<file path="config.mk">
export PLATFORM = asap7
export DESIGN_NAME = spike_aer_encoder
export DESIGN_NICKNAME = d
export VERILOG_FILES = /design/src/rtl/spike_aer_encoder.sv
export SDC_FILE = /design/constraint.sdc
export NUM_CORES = 1
export LEC_CHECK = 0
export BUFFER_PORTS_ARGS = -buffer_cell BUFx4_ASAP7_75t_R
export CAP_MARGIN = 20
export CORE_ASPECT_RATIO = 1.25
export CORE_MARGIN = 1
export CORE_UTILIZATION = 55
export CORNER = BC
export CTS_CLUSTER_SIZE = 24
export DETAILED_ROUTE_END_ITERATION = 10
export GPL_TIMING_DRIVEN = 0
export MAX_ROUTING_LAYER = M5
export PLACE_DENSITY = 0.81
export SLEW_MARGIN = 20
export SYNTH_ARGS = -nofsm -noshare
export SYNTH_HDL_FRONTEND = slang
export SYNTH_SLANG_ARGS = --single-unit
</file>
<file path="constraint.sdc">
# times in ps, capacitances in fF
create_clock -name clk_i -period 695 [get_ports clk_i]
set_input_delay 69.5 -clock clk_i [delete_from_list [all_inputs] [get_ports clk_i]]
set_output_delay 69.5 -clock clk_i [all_outputs]
set_load 5 [all_outputs]
</file>
<file path="src/rtl/spike_aer_encoder.sv">
// Spike-to-AER encoder: latches per-neuron spikes and serialises them lowest-index-first
// into a FWFT event FIFO. Define SPIKE_AER_TIMESTAMP_EN to tag each event with a timestep.
module spike_aer_encoder #(
  parameter int unsigned NUM_NEURONS = 16,
  parameter int unsigned FIFO_DEPTH  = 8,
  parameter int unsigned TS_W        = 8,
  localparam int unsigned ADDR_W     = (NUM_NEURONS > 1) ? $clog2(NUM_NEURONS) : 1,
  localparam int unsigned CNT_W      = $clog2(FIFO_DEPTH + 1)
) (
  input  logic                   clk_i,
  input  logic                   rst_i,
  input  logic [NUM_NEURONS-1:0] spike_i,
  output logic                   ev_valid_o,
  input  logic                   ev_ready_i,
  output logic [ADDR_W-1:0]      ev_addr_o,
  output logic [CNT_W-1:0]       fifo_count_o,
  output logic                   coalesce_o,
  output logic                   busy_o
`ifdef SPIKE_AER_TIMESTAMP_EN
  ,
  input  logic                   tick_i,
  output logic [TS_W-1:0]        ev_ts_o
`endif
);

  localparam int unsigned PTR_W = $clog2(FIFO_DEPTH);
`ifdef SPIKE_AER_TIMESTAMP_EN
  localparam int unsigned TSF_W = TS_W;
`else
  localparam int unsigned TSF_W = 0 * TS_W;
`endif
  localparam int unsigned ENTRY_W = ADDR_W + TSF_W;

  logic [NUM_NEURONS-1:0] r_pending_p0;
  logic                   r_coalesce;
  logic [NUM_NEURONS-1:0] w_grant_vec;
  logic [ADDR_W-1:0]      w_grant_idx;
  logic                   w_any;
  logic                   w_can_accept;
  logic                   w_push;
  logic                   w_pop;
  logic                   w_valid;

  logic [ENTRY_W-1:0]     r_mem_p1 [FIFO_DEPTH];
  logic [PTR_W-1:0]       r_wptr;
  logic [PTR_W-1:0]       r_rptr;
  logic [CNT_W-1:0]       r_count;
  logic [ENTRY_W-1:0]     w_wdata;
  logic [ENTRY_W-1:0]     w_head;

  // Stage p0: spike capture and lowest-index grant
  always_comb begin
    w_grant_idx = '0;
    for (int i = int'(NUM_NEURONS) - 1; i >= 0; i--) begin
      if (r_pending_p0[i]) w_grant_idx = ADDR_W'(i);
    end
  end

  assign w_any        = |r_pending_p0;
  assign w_valid      = (r_count != '0);
  assign w_pop        = w_valid & ev_ready_i;
  assign w_can_accept = (r_count < CNT_W'(FIFO_DEPTH)) | w_pop;
  assign w_push       = w_any & w_can_accept;
  assign w_grant_vec  = w_push ? (NUM_NEURONS'(1) << w_grant_idx) : '0;

  // A re-asserted spike on the granted bit is a fresh event, not a merge
  always_ff @(posedge clk_i or posedge rst_i) begin
    if (rst_i) begin
      r_pending_p0 <= '0;
      r_coalesce   <= 1'b0;
    end else begin
      r_pending_p0 <= (r_pending_p0 & ~w_grant_vec) | spike_i;
      if (|(spike_i & r_pending_p0 & ~w_grant_vec)) r_coalesce <= 1'b1;
    end
  end

`ifdef SPIKE_AER_TIMESTAMP_EN
  logic [TS_W-1:0] r_ts;

  always_ff @(posedge clk_i or posedge rst_i) begin
    if (rst_i)       r_ts <= '0;
    else if (tick_i) r_ts <= r_ts + TS_W'(1);
  end

  assign w_wdata = {r_ts, w_grant_idx};
  assign ev_ts_o = w_valid ? w_head[ENTRY_W-1:ADDR_W] : '0;
`else
  assign w_wdata = w_grant_idx;
`endif

  // Stage p1: event FIFO, first-word-fall-through
  always_ff @(posedge clk_i) begin
    if (w_push) r_mem_p1[r_wptr] <= w_wdata;
  end

  always_ff @(posedge clk_i or posedge rst_i) begin
    if (rst_i) begin
      r_wptr  <= '0;
      r_rptr  <= '0;
      r_count <= '0;
    end else begin
      if (w_push) r_wptr <= r_wptr + PTR_W'(1);
      if (w_pop)  r_rptr <= r_rptr + PTR_W'(1);
      case ({w_push, w_pop})
        2'b10:   r_count <= r_count + CNT_W'(1);
        2'b01:   r_count <= r_count - CNT_W'(1);
        default: r_count <= r_count;
      endcase
    end
  end

  // Head is masked while empty so stale storage never reaches the outputs
  assign w_head       = r_mem_p1[r_rptr];
  assign ev_valid_o   = w_valid;
  assign ev_addr_o    = w_valid ? w_head[ADDR_W-1:0] : '0;
  assign fifo_count_o = r_count;
  assign coalesce_o   = r_coalesce;
  assign busy_o       = w_any | w_valid;

endmodule

</file>
Word-level counts from Yosys, hierarchy flattened
Memories as Yosys holds them, arrays and structs flattened.
Index checks and enable logic that the tools add are counted.
{ "word_totals": {"ff_bits": 27, "ramBits": 32, "inputBits": 19, "word_cells": 48, "n_memories": 1} }
{ "op_classes": {"addsub": 4, "order_cmp": 1, "n_eq_ne": 2, "shifts": 1, "mux": 21, "bitwise_logic": 9, "reduce_logical": 4} }
{ "mem_list": {"columns": ["memory", "words", "word_bits", "rd", "rd_clocked_by_memory_dff", "write_ports", "line_no", "rtl"], "rows": [
  ["r_mem_p1", 8, 4, 1, 0, 1, "44", "logic [ENTRY_W-1:0] r_mem_p1 [FIFO_DEPTH];"]
]} }
{ "op_table": {"columns": ["operator", "n"], "rows": [
  ["2-to-1 mux 4 bit", 17],
  ["AND 16 bit", 3],
  ["OR reduction 16 bit", 2],
  ["2-to-1 mux 16 bit", 1],
  ["NOT 16 bit", 1],
  ["OR 16 bit", 1],
  ["left shift 1 x 4 -> 16 bit (first input constant)", 1],
  ["one-hot mux 4 bit (2 select lines)", 1],
  ["adder 3 x 1 -> 3 bit (second input constant)", 2],
  ["adder 4 x 1 -> 4 bit (second input constant)", 1],
  ["less-than comparator 4 bit (second input constant)", 1],
  ["nonzero test 4 bit", 1],
  ["subtractor 4 x 1 -> 4 bit (second input constant)", 1],
  ["AND 1 bit", 2],
  ["== test 2 x 1 -> 1 bit (second input constant)", 1],
  ["== test 2 bit (second input constant)", 1],
  ["2-to-1 mux 1 bit", 2],
  ["OR 1 bit", 2],
  ["nonzero test 2 bit", 1]
]} }

Logic depth before layout (Yosys ltp)
Gate-level depths: netlist of run 1.
{ "logic_depth": {"ltp_word": 21, "ltp_mapped": 9, "ltp_nobuf": 8} }

Worst setup path before layout of run 1
No wires, ideal clock.
{ "synth_timing": {"kind": "reg2reg", "startpoint": "register r_pending_p0[2]", "endpoint": "register r_count[2], in the netlist fifo_count_o[2]", "t_arrival_ps": 231.7, "slack_ps": 448.7, "stages_incl_launch_ff": 9, "n_path_buf": 1, "period_less_slack_ps": 246.3, "path_cell_list": "DFFASRHQNx1 -> BUFx3 -> AND4x1 -> AND4x1 -> AND3x1 -> FAx1 -> XNOR2x2 -> AND2x2 -> XNOR2x2"} }
{ "synth_between": {"elab_chain_len": 4, "word_cells_on_any_way": 6, "cone_classes": "2 x eq/ne; 1 x mux; 1 x bitwise; 2 x reduce/logical"} }
{ "synth_rtl": {"columns": ["element", "line_no", "rtl"], "rows": [
  ["from (decl)", "34", "logic [NUM_NEURONS-1:0] r_pending_p0;"],
  ["from (signal assigned)", "72", "r_pending_p0 <= (r_pending_p0 & ~w_grant_vec) | spike_i;"],
  ["OR reduction 16 bit (*)", "59", "assign w_any = |r_pending_p0;"],
  ["AND 1 bit (*)", "63", "assign w_push = w_any & w_can_accept;"],
  ["== test 2 x 1 -> 1 bit or == test 2 bit (tied branches)", "104", "case ({w_push, w_pop})"],
  ["one-hot mux 4 bit (2 select lines) or nonzero test 2 bit (tied branches)", null, null],
  ["to (signal assigned)", "105", "2'b10: r_count <= r_count + CNT_W'(1);"],
  ["to (signal assigned)", "106", "2'b01: r_count <= r_count - CNT_W'(1);"],
  ["to (signal assigned)", "107", "default: r_count <= r_count;"],
  ["to (decl)", "47", "logic [CNT_W-1:0] r_count;"]
]} }
Mark *: on every way between the ends. The rest lies on a longest branch, timed or not.
A chain may end at the register's enable or synchronous reset.

Final worst setup path of run 1
{ "layout_timing": {"startpoint": "register r_rptr[0]", "endpoint": "output ev_addr_o[0]"} }
{ "layout_between": {"elab_chain_len": 2} }
{ "layout_rtl": {"columns": ["element", "line_no", "rtl"], "rows": [
  ["from (decl)", "46", "logic [PTR_W-1:0] r_rptr;"],
  ["from (signal assigned)", "103", "if (w_pop) r_rptr <= r_rptr + PTR_W'(1);"],
  ["memory (8 x 4 bit)", null, null],
  ["2-to-1 mux 4 bit", "115", "assign ev_addr_o = w_valid ? w_head[ADDR_W-1:0] : '0;"],
  ["to (decl)", "15", "output logic [ADDR_W-1:0] ev_addr_o,"]
]} }
Every way passes these cells.

==> run_results.csv, run 1 <==
group,metric,value,unit
run_status,status,"complete, no violations",
route,first_iter_violations,79,
synthesis,synth_compound_area_frac,0.219,
timing,finalClockSkew,4.93,ps
timing,rsz0062_at_grt,"false",
clock_tree,clock-sinks,59,
power_and_ir_drop,p_leak,33.6,nW
timing,report.final.slew_viol_count,0,
timing,hold_viol,0,
floorplanning,io_pins,30,
cells_and_area,final_layout_size_suffix_gt1_frac,0.351,
route,ant_nets,0,
cells_and_area,fin_nets,457,
floorplanning,start_util,0.559,
clock_tree,clk_latency,46,ps
global_routing,grt-ovfl-total,0,
clock_tree,cts.path.max_buffers,2,
global_routing,grt_pass1_vias,3139,
timing,min_period,305,ps
synthesis,synthXorXnorAreaFrac,0.0271,
cells_and_area,multi_input_area,24.5,sq um
critical_path,cp_max_fo,10,
synthesis,syn_inst,371,
floorplanning,die_area,128,sq um
route,wl_per_cell,1.64,microns
floorplanning,fp.dieH,12.4,microns
critical_path,endpoint_kind,"primary output",
timing,worst_slew_pin_slew,173,ps
cells_and_area,diodes,0,
worst_hold_path,hold_start,"spike_i[4]",
timing,final.period_utilization,0.439,
synthesis,synth_comb_area_leader,"simple AND/OR/NAND/NOR gates",
critical_path,required,626,ps
run,maxCapViolations,0,
route,route.vias.total,3325,
critical_path,r2r_start,"r_pending_p0[2]$_DFF_PP0_",
synthesis,syn_area,47.4,sq um
critical_path,worst_ep_arrival_time,235,ps
synthesis,synth-seq-cells,59,
clock_tree,post_cts_resized,0,
synthesis,synth_area_per_cell,0.128,sq um
critical_path,startpoint,"r_rptr[0]$_DFFE_PP0P_",
cells_and_area,final-seq-area,19.6,sq um
power_and_ir_drop,ir_worst_vdd,2.89,mV
timing,finalSetupTns,0,ps
global_routing,grt_max_degree,28,
synthesis,synthAdderAreaFrac,0.00431,
worst_hold_path,hold_class,"in2reg",
critical_path,cp-start-kind,"flip-flop",
timing,max-slew-margin-rel,0.459,
synthesis,synth-seq-area-share,0.413,
route,drc_errors,0,
clock_tree,clk_pin_slew,26,ps
synthesis,synth-simple-area-share,0.267,
critical_path,crit_type,"reg2out",
cells_and_area,area_delta_synth_final,16.5,%
route,dr.pass1.iters,4,
cells_and_area,fill_cells,466,
route,totalWireLength,849,microns
clock_tree,ctsHtreeMaxLevel,3,
floorplanning,core,84.8,sq um
global_routing,grt_use_total,0.111,
clock_tree,cts_tree,"built",
clock_tree,cts_hold_buf,0,
synthesis,ys_types,28,
global_routing,grt_pass1_wl,1.39,mm
route,vias_per_cell,6.42,
timing,max_freq,3280,MHz
clock_tree,cts_setup_buffers,0,
power_and_ir_drop,pwr_density_cell,11600,nW/um^2
timing,setup_viol,0,
power_and_ir_drop,p_total,0.000641,W
place,port_buffers,29,
clock_tree,cts-buffers-inserted,9,
floorplanning,dieWidth,10.3,microns
synthesis,ys_warn_count,1,
floorplanning,rows,38,
clock_tree,cts_root_buf,"BUFx2",
place,dpl.hpwl,646,microns
place,place.gp.congestion,0.576,
[power by group]
part | internal (W) | switching, W | total (W)
clock | 0.0000439 | 0.0000490 | 0.0000929
combinational | 0.000168 | 0.000130 | 0.000298
sequential | 0.000209 | 0.0000409 | 0.000250
total | 0.000421 | 0.000219 | 0.000641
[worst paths after layout]
kind                                               endpoint  slack, ps  cells past startpoint
worst max-delay path                           ev_addr_o[0]        390                      7
worst min-delay path              r_pending_p0[4]$_DFF_PP0_         38                      2
worst max register to register  fifo_count_o[2]$_DFFE_PP0P_        434                      8
worst min register to register     r_mem_p1[3][0]$_DFFE_PP_         46                      2
max in group asynchronous        r_pending_p0[15]$_DFF_PP0_        596                      2
min in group asynchronous             r_wptr[0]$_DFFE_PP0P_         70                      2
[cell usage in the layout, fill, tap and decap left out]
| cell | count |
|---|---|
| AND2x2 | 8 |
| AND3x1 | 15 |
| AND4x1 | 6 |
| AO211x2 | 1 |
| AO21x1 | 20 |
| AO21x2 | 2 |
| AO221x1 | 2 |
| AO32x1 | 3 |
| AOI21x1 | 3 |
| BUFx12 | 2 |
| BUFx2 | 27 |
| BUFx3 | 1 |
| BUFx4 | 29 |
| BUFx4f | 1 |
| DFFASRHQNx1 | 27 |
| DFFHQNx1 | 32 |
| FAx1 | 1 |
| INVx1 | 44 |
| INVx3 | 3 |
| NAND2x1 | 66 |
| NAND3x1 | 1 |
| NOR2x1 | 6 |
| OA211x2 | 20 |
| OA21x2 | 41 |
| OAI21x1 | 6 |
| OR2x2 | 12 |
| OR3x1 | 24 |
| OR4x1 | 3 |
| OR5x1 | 1 |
| TIEHIx1 | 27 |
| XNOR2x2 | 7 |
| XOR2x2 | 1 |
[per-stage QoR]
stage | cell area (sq um) | hold WS (ps) | setup slack (ps) | util | std cells
after floorplan | 48.5 | 44.1 | 449 | - | 397
after global placement | 53.7 | 45.1 | 441 | 0.634 | 502
after detailed placement | 53.7 | 44.7 | 439 | 0.634 | 502
after CTS | 55.2 | 37.6 | 390 | 0.652 | 518
after global routing | 55.2 | 34.4 | 380 | 0.652 | 518
final | 55.2 | 37.6 | 390 | 0.652 | 518
[sequential cells by signal, indices dropped and copies added, names as in the netlist]
name and flops:
fifo_count_o 4, r_rptr 3, r_mem_p1 32, r_wptr 3, coalesce_o 1, r_pending_p0 16
[cell usage after synthesis (all sizes together)]
master | n | area share
NOR2 | 6 | 0.011
TIEHI | 1 | 0.00092
AO221 | 2 | 0.0062
AO211 | 1 | 0.0049
OR5 | 1 | 0.0025
OR3 | 24 | 0.044
AND4 | 6 | 0.013
DFFHQN | 32 | 0.20
DFFASRHQN | 27 | 0.22
OA211 | 20 | 0.049
OA21 | 41 | 0.088
FA | 1 | 0.0043
OR4 | 3 | 0.0065
AND2 | 8 | 0.015
AO21 | 22 | 0.041
AND3 | 15 | 0.028
AO32 | 3 | 0.0074
AOI21 | 3 | 0.0074
NAND3 | 1 | 0.0034
NAND2 | 66 | 0.12
XOR2 | 1 | 0.0034
OR2 | 12 | 0.022
INV | 44 | 0.041
BUF | 18 | 0.028
XNOR2 | 7 | 0.024
OAI21 | 6 | 0.015
[critical path: stages, from the launching register on]
cell and delay [ps]:
DFFASRHQNx1 41, BUFx2 24, BUFx2 33, NAND2x1 8, OA211x2 26, OR3x1 20, AND3x1 12, BUFx4 21
[cells by family (layout without fill, tap and decap cells)]
kind of cell,after synthesis,count (layout)
and+or+nand+nor,142,142
AOI/OAI and AO/OA,98,98
buffers and inverters,62,107
DFF,59,59
xor gates and xnor gates,8,8
adders and majority gates,1,1
other,1,27
[area by class of cell]
class,count,share of cell area
Multi-Input combinational cell,249,0.444
Sequential cell,59,0.354
Timing Repair Buffer,29,0.0536
Tie cell,27,0.0214
Buffer,18,0.0240
Inverter,44,0.0348
Clock inverter,3,0.00396
Clock buffer,13,0.0238
Tap cell,76,0.0401
[layer usage]
metal  vias up  wire [microns]  GRT usage
M5           0              22     0.0312
M2        1788             309      0.167
M7           -               0          -
M1        1346               -          -
M4          25              56     0.0183
M3         166             461      0.195
M6           0               0          -
Power figures use the tool's default switching activity.
==> run 2, diff against run 1 <==
- CORE_UTILIZATION: 55 -> 54
- PLACE_DENSITY: 0.81 -> 0.83
- clock period: 695 -> 261 ps (I/O delays scaled with it)
==> run 2 against run 1 <==
Against the previous run: non-clock buffer count grew 18; cell count grew 3.5%; final area grew 3.1%; critical path depth grew 1; critical endpoint is now coalesce_o$_DFFE_PP0P_; sequential power grew to 2.7 times the previous value; total power grew to 2.8 times the previous value.
==> run_results.csv, run 2 (synthesis gave the netlist of run 1 again) <==
group,metric,value,unit
critical_path,cp_max_fo,7,
critical_path,required,302,ps
timing,hold_viol,0,
cells_and_area,top_register,"r_mem_p1",
floorplanning,io_pins,30,
run,maxCapViolations,0,
cells_and_area,largest_reg_flops,32,
place,place.gp.congestion,0.599,
route,dr.pass1.iters,3,
global_routing,grt-ovfl-total,0,
timing,max_freq,3900,MHz
route,wl_per_cell,1.72,microns
critical_path,endpoint_kind,"flip-flop",
floorplanning,dieWidth,10.4,microns
timing,finalSetupTns,0,ps
clock_tree,clk_pin_slew,24,ps
timing,setup_viol,0,
critical_path,crit_type,"reg2reg",
worst_hold_path,holdPathEnd,"r_pending_p0[4]$_DFF_PP0_",
route,drc_errors,0,
place,dpl.hpwl,662,microns
clock_tree,clk_latency,46,ps
route,first_iter_violations,106,
clock_tree,clock-sinks,59,
critical_path,cp-start-kind,"flip-flop",
floorplanning,start_util,0.556,
timing,finalClockSkew,4.21,ps
power_and_ir_drop,p_leak,34.8,nW
route,vias_per_cell,6.54,
global_routing,m3_usage,0.206,
timing,rsz0062_at_grt,"false",
power_and_ir_drop,pwr_density_cell,31200,nW/um^2
clock_tree,cts-buffers-inserted,9,
cells_and_area,diodes,0,
floorplanning,core,85.3,sq um
place,postPlaceCellArea,53.7,sq um
cells_and_area,final_cell_mix,"NAND2x1, INVx1, BUFx2",
cells_and_area,area_delta_synth_final,20.2,%
cells_and_area,multi_input_area,24.6,sq um
floorplanning,fp.dieH,12.5,microns
timing,min_period,256,ps
global_routing,grt_pass1_wl,1.51,mm
place,port_buffers,29,
power_and_ir_drop,ir_worst_vdd,7.31,mV
floorplanning,rows,38,
worst_hold_path,hold_start,"spike_i[4]",
critical_path,worst_ep_arrival_time,298,ps
floorplanning,die_area,129,sq um
cells_and_area,final-seq-area,19.6,sq um
global_routing,grt_use_total,0.120,
cells_and_area,fin_nets,475,
critical_path,r2r_end,"coalesce_o$_DFFE_PP0P_",
critical_path,ff2ff_path_depth,8,
timing,report.final.slew_viol_count,0,
run_status,status,"complete, no violations",
global_routing,grt.m4_usage,0.0204,
route,route.vias.total,3504,
cells_and_area,final_layout_size_suffix_gt1_frac,0.378,
global_routing,grt-busiest-layer,"M3",
cells_and_area,fill_cells,450,
timing,max-slew-margin-rel,0.462,
cells_and_area,finish.utilization,0.668,
timing,worst_slew_pin_slew,172,ps
clock_tree,ctsHtreeMaxLevel,3,
clock_tree,cts_root_buf,"BUFx2",
route,ant_nets,0,
clock_tree,cts_tree,"built",
critical_path,r2r_start,"r_pending_p0[4]$_DFF_PP0_",
timing,final.period_utilization,0.982,
critical_path,regToRegSetupSlack,5,ps
clock_tree,cts.path.max_buffers,2,
route,totalWireLength,924,microns
cells_and_area,stdcell_area,57.0,sq um
timing,hold_ws,6.47,ps
worst_hold_path,holdPathStages,3,
global_routing,grt_max_degree,28,
global_routing,gr-usage-m2,0.180,
worst_hold_path,hold_class,"in2reg",
global_routing,grt_pass1_vias,3319,
cells_and_area,final_common_cell,"NAND2x1",
## run 2: layer usage
layer | routed length [microns] | up-vias
M1 | - | 1382
M7 | 0 | -
M6 | 0 | 0
M5 | 31 | 0
M3 | 492 | 216
M4 | 77 | 29
M2 | 323 | 1877
## run 2: final cells by class
| class | count | share of cell area |
|---|---|---|
| multi-input cells | 249 | 0.431 |
| flip-flops and latches | 59 | 0.343 |
| repair buffers | 47 | 0.0755 |
| well taps | 76 | 0.0389 |
| inverters | 44 | 0.0338 |
| clock buffers | 14 | 0.0299 |
| plain buffers | 18 | 0.0243 |
| tie cells | 27 | 0.0207 |
| clock inverters | 2 | 0.00256 |
## run 2: timing repair
action,4_1_cts,5_1_grt
endpoints found under the setup margin,4,5
resized for setup,1,3
hold buffers,16,0
endpoints found under the hold margin,16,0
setup buffers,0,2
pin swaps,0,1
## run 2: worst max-delay path by stage
stage	start	end	slack (ps)	cells past startpoint
6_report	r_pending_p0[4]$_DFF_PP0_	coalesce_o$_DFFE_PP0P_	5	8
5_1_grt	r_pending_p0[4]$_DFF_PP0_	coalesce_o$_DFFE_PP0P_	0.3	8
4_1_cts	r_rptr[0]$_DFFE_PP0P_	ev_addr_o[0]	1	7
3_5_place_dp	r_pending_p0[2]$_DFF_PP0_	fifo_count_o[2]$_DFFE_PP0P_	5	8
3_3_place_gp	r_pending_p0[2]$_DFF_PP0_	fifo_count_o[2]$_DFFE_PP0P_	6	8
2_1_floorplan	r_pending_p0[2]$_DFF_PP0_	fifo_count_o[2]$_DFFE_PP0P_	15	8
## run 2: worst max-delay path, cell delays in order, from the launching register on
cell and delay, ps:
DFFASRHQNx1 59, AND4x1 29, AND3x1 22, AO21x2 25, OA211x2 28, AO21x2 21
NOR2x1 8, OR5x1 32, OR4x1 26
## run 2: report_power, final
group	internal (W)	leakage, nW	switching (W)	total (W)
sequential	0.000556	8.20	0.000110	0.000667
combinational	0.000463	25.2	0.000355	0.000818
clock	0.000161	1.49	0.000132	0.000293
## run 2: stage by stage
stage | power (W) | std cells | setup WS, ps
after floorplan | 0.00134 | 397 | 14.7
after global placement | 0.00146 | 502 | 6.10
after detailed placement | 0.00147 | 502 | 4.69
after CTS | 0.00176 | 534 | 1.12
after global routing | 0.00183 | 536 | 0.297
final | 0.00178 | 536 | 4.59
==> run 3, diff against run 2 <==
- CORE_UTILIZATION: 54 -> 55
- CTS_BUF_LIST: not set -> BUFx8_ASAP7_75t_R
- PLACE_DENSITY: 0.83 -> 0.84
==> run 3 against run 2 <==
Against the previous run: hold slack worse by 4.3 ps; routed wire length fell by 2.1%; count of clock-buffer cells in the layout fell by 3; first-iteration DRC count down 3.8%; critical path type unchanged; critical endpoint is now fifo_count_o[2]$_DFFE_PP0P_; largest cell class unchanged; highest routed layer unchanged.
==> run_results.csv, run 3 (synthesis gave the netlist of run 1 again) <==
group,metric,value,unit
clock_tree,clk_latency,41,ps
timing,final.period_utilization,0.978,
critical_path,cp_max_fo,6,
cells_and_area,top_register,"r_mem_p1",
route,ant_nets,0,
clock_tree,cts_root_buf,"BUFx8",
power_and_ir_drop,ir_worst_vdd,7.52,mV
power_and_ir_drop,intPower,0.00121,W
place,dpl.hpwl,666,microns
clock_tree,cts_setup_buffers,0,
timing,worst_slew_pin_slew,179,ps
critical_path,r2r_start,"r_pending_p0[6]$_DFF_PP0_",
clock_tree,cts.path.max_buffers,2,
route,dr.pass1.iters,4,
clock_tree,clk_pin_slew,12,ps
global_routing,grt_pass1_wl,1.51,mm
clock_tree,clock-sinks,59,
clock_tree,ctsHtreeMaxLevel,3,
critical_path,crit_type,"reg2reg",
worst_hold_path,holdPathStages,2,
route,first_iter_violations,102,
cells_and_area,largest_reg_flops,32,
place,port_buffers,29,
power_and_ir_drop,seqPwrFrac,0.371,
cells_and_area,diodes,0,
timing,finalClockSkew,2.84,ps
place,place.gp.congestion,0.603,
power_and_ir_drop,p_total,0.00181,W
global_routing,grt_use_total,0.120,
critical_path,worst_ep_arrival_time,281,ps
power_and_ir_drop,pwr_density_cell,32300,nW/um^2
power_and_ir_drop,combPwrFrac,0.444,
power_and_ir_drop,p_leak,34.4,nW
cells_and_area,final_cell_mix,"NAND2x1, INVx1, OA21x2",
power_and_ir_drop,p_sw,0.000603,W
floorplanning,fp.dieH,12.4,microns
timing,min_period,255,ps
floorplanning,core,84.8,sq um
clock_tree,cts_tree,"built",
critical_path,startpoint,"r_pending_p0[6]$_DFF_PP0_",
floorplanning,io_pins,30,
route,route.vias.total,3443,
cells_and_area,area_delta_synth_final,18.1,%
timing,setup_ws,5.86,ps
global_routing,grt_pass1_vias,3275,
timing,max-slew-margin-rel,0.440,
timing,setup_viol,0,
place,place_ws,4.16,ps
global_routing,grt_max_degree,28,
timing,report.final.slew_viol_count,0,
route,vias_per_cell,6.65,
critical_path,endpoint_kind,"flip-flop",
critical_path,required,287,ps
route,drc_errors,0,
critical_path,cp-start-kind,"flip-flop",
route,totalWireLength,905,microns
power_and_ir_drop,p_sw_frac,0.333,
cells_and_area,final_common_cell,"NAND2x1",
global_routing,grt-ovfl-total,0,
run_status,status,"complete, no violations",
critical_path,ff2ff_path_depth,7,
timing,finalSetupTns,0,ps
cells_and_area,final_layout_size_suffix_gt1_frac,0.353,
timing,max_freq,3920,MHz
timing,hold_viol,0,
floorplanning,die_area,128,sq um
run,maxCapViolations,0,
floorplanning,start_util,0.559,
route,wl_per_cell,1.75,microns
clock_tree,cts-buffers-inserted,9,
floorplanning,rows,38,
cells_and_area,fin_nets,457,
worst_hold_path,hold_start,"spike_i[7]",
power_and_ir_drop,clkPwrFrac,0.185,
floorplanning,dieWidth,10.3,microns
timing,rsz0062_at_grt,"false",
worst_hold_path,hold_class,"in2reg",
[run 3: cell types whose count changed in the layout (fill, tap and decap cells not counted), sizes merged]
cell / previous run / this run
BUF: 79 / 58
INV: 46 / 49
[run 3: area by class of cell]
type | count | area (sq um)
tie | 27 | 1.18
multi-input combinational | 249 | 24.6
buffer | 18 | 1.34
clock inverter | 5 | 0.335
tap | 76 | 2.22
sequential | 59 | 19.6
timing repair buffer | 29 | 2.96
inverter | 44 | 1.92
fill | 454 | 28.8
clock buffer | 11 | 1.92
[run 3: worst max-delay path: stages, from the launching register on]
cell and delay [ps]:
DFFASRHQNx1 57, AND4x1 37, AND4x2 38, AND3x1 30, FAx1 19, XNOR2x2 23, AND2x2 15, XNOR2x2 20
[run 3: through the flow]
step           cells  hold WS (ps)  instance area [sq um]  utilization
2_1_floorplan    397          27.4                   48.5            -
3_3_place_gp     502          45.0                   53.7        0.634
3_5_place_dp     502          44.9                   53.7        0.634
4_1_cts          518          1.61                   56.0        0.660
5_1_grt          518         0.411                   56.0        0.661
6_report         518          2.14                   56.0        0.661
[run 3: power groups by stage]
| stage | registers, W | clock network (W) | logic, W |
|---|---|---|---|
| global placement | 0.000677 | 0 | 0.000788 |
| finish | 0.000671 | 0.000336 | 0.000803 |
| CTS | 0.000671 | 0.000337 | 0.000800 |
| floorplan | 0.000667 | 0 | 0.000677 |
| global route | 0.000680 | 0.000350 | 0.000834 |
| detailed placement | 0.000679 | 0 | 0.000797 |
[run 3: repair_timing]
item,CTS,global route
endpoints found under the setup margin,0,4
hold buffers,0,0
resized for setup,0,2
[run 3: metal layers]
metal | wire [microns] | GRT usage
M2 | 329 | 0.186
M3 | 492 | 0.206
M4 | 61 | 0.0279
M5 | 21 | 0.0285
M6 | 0 | -
M7 | 0 | -
[run 3: path summary, 6_finish.rpt]
path	end	slack [ps]
min in group asynchronous	r_pending_p0[1]$_DFF_PP0_	38
worst min-delay path	r_pending_p0[7]$_DFF_PP0_	2
max in group asynchronous	r_pending_p0[11]$_DFF_PP0_	197
worst max-delay path	fifo_count_o[2]$_DFFE_PP0P_	6
worst min register to register	r_mem_p1[7][1]$_DFFE_PP_	45
worst max register to register	fifo_count_o[2]$_DFFE_PP0P_	6
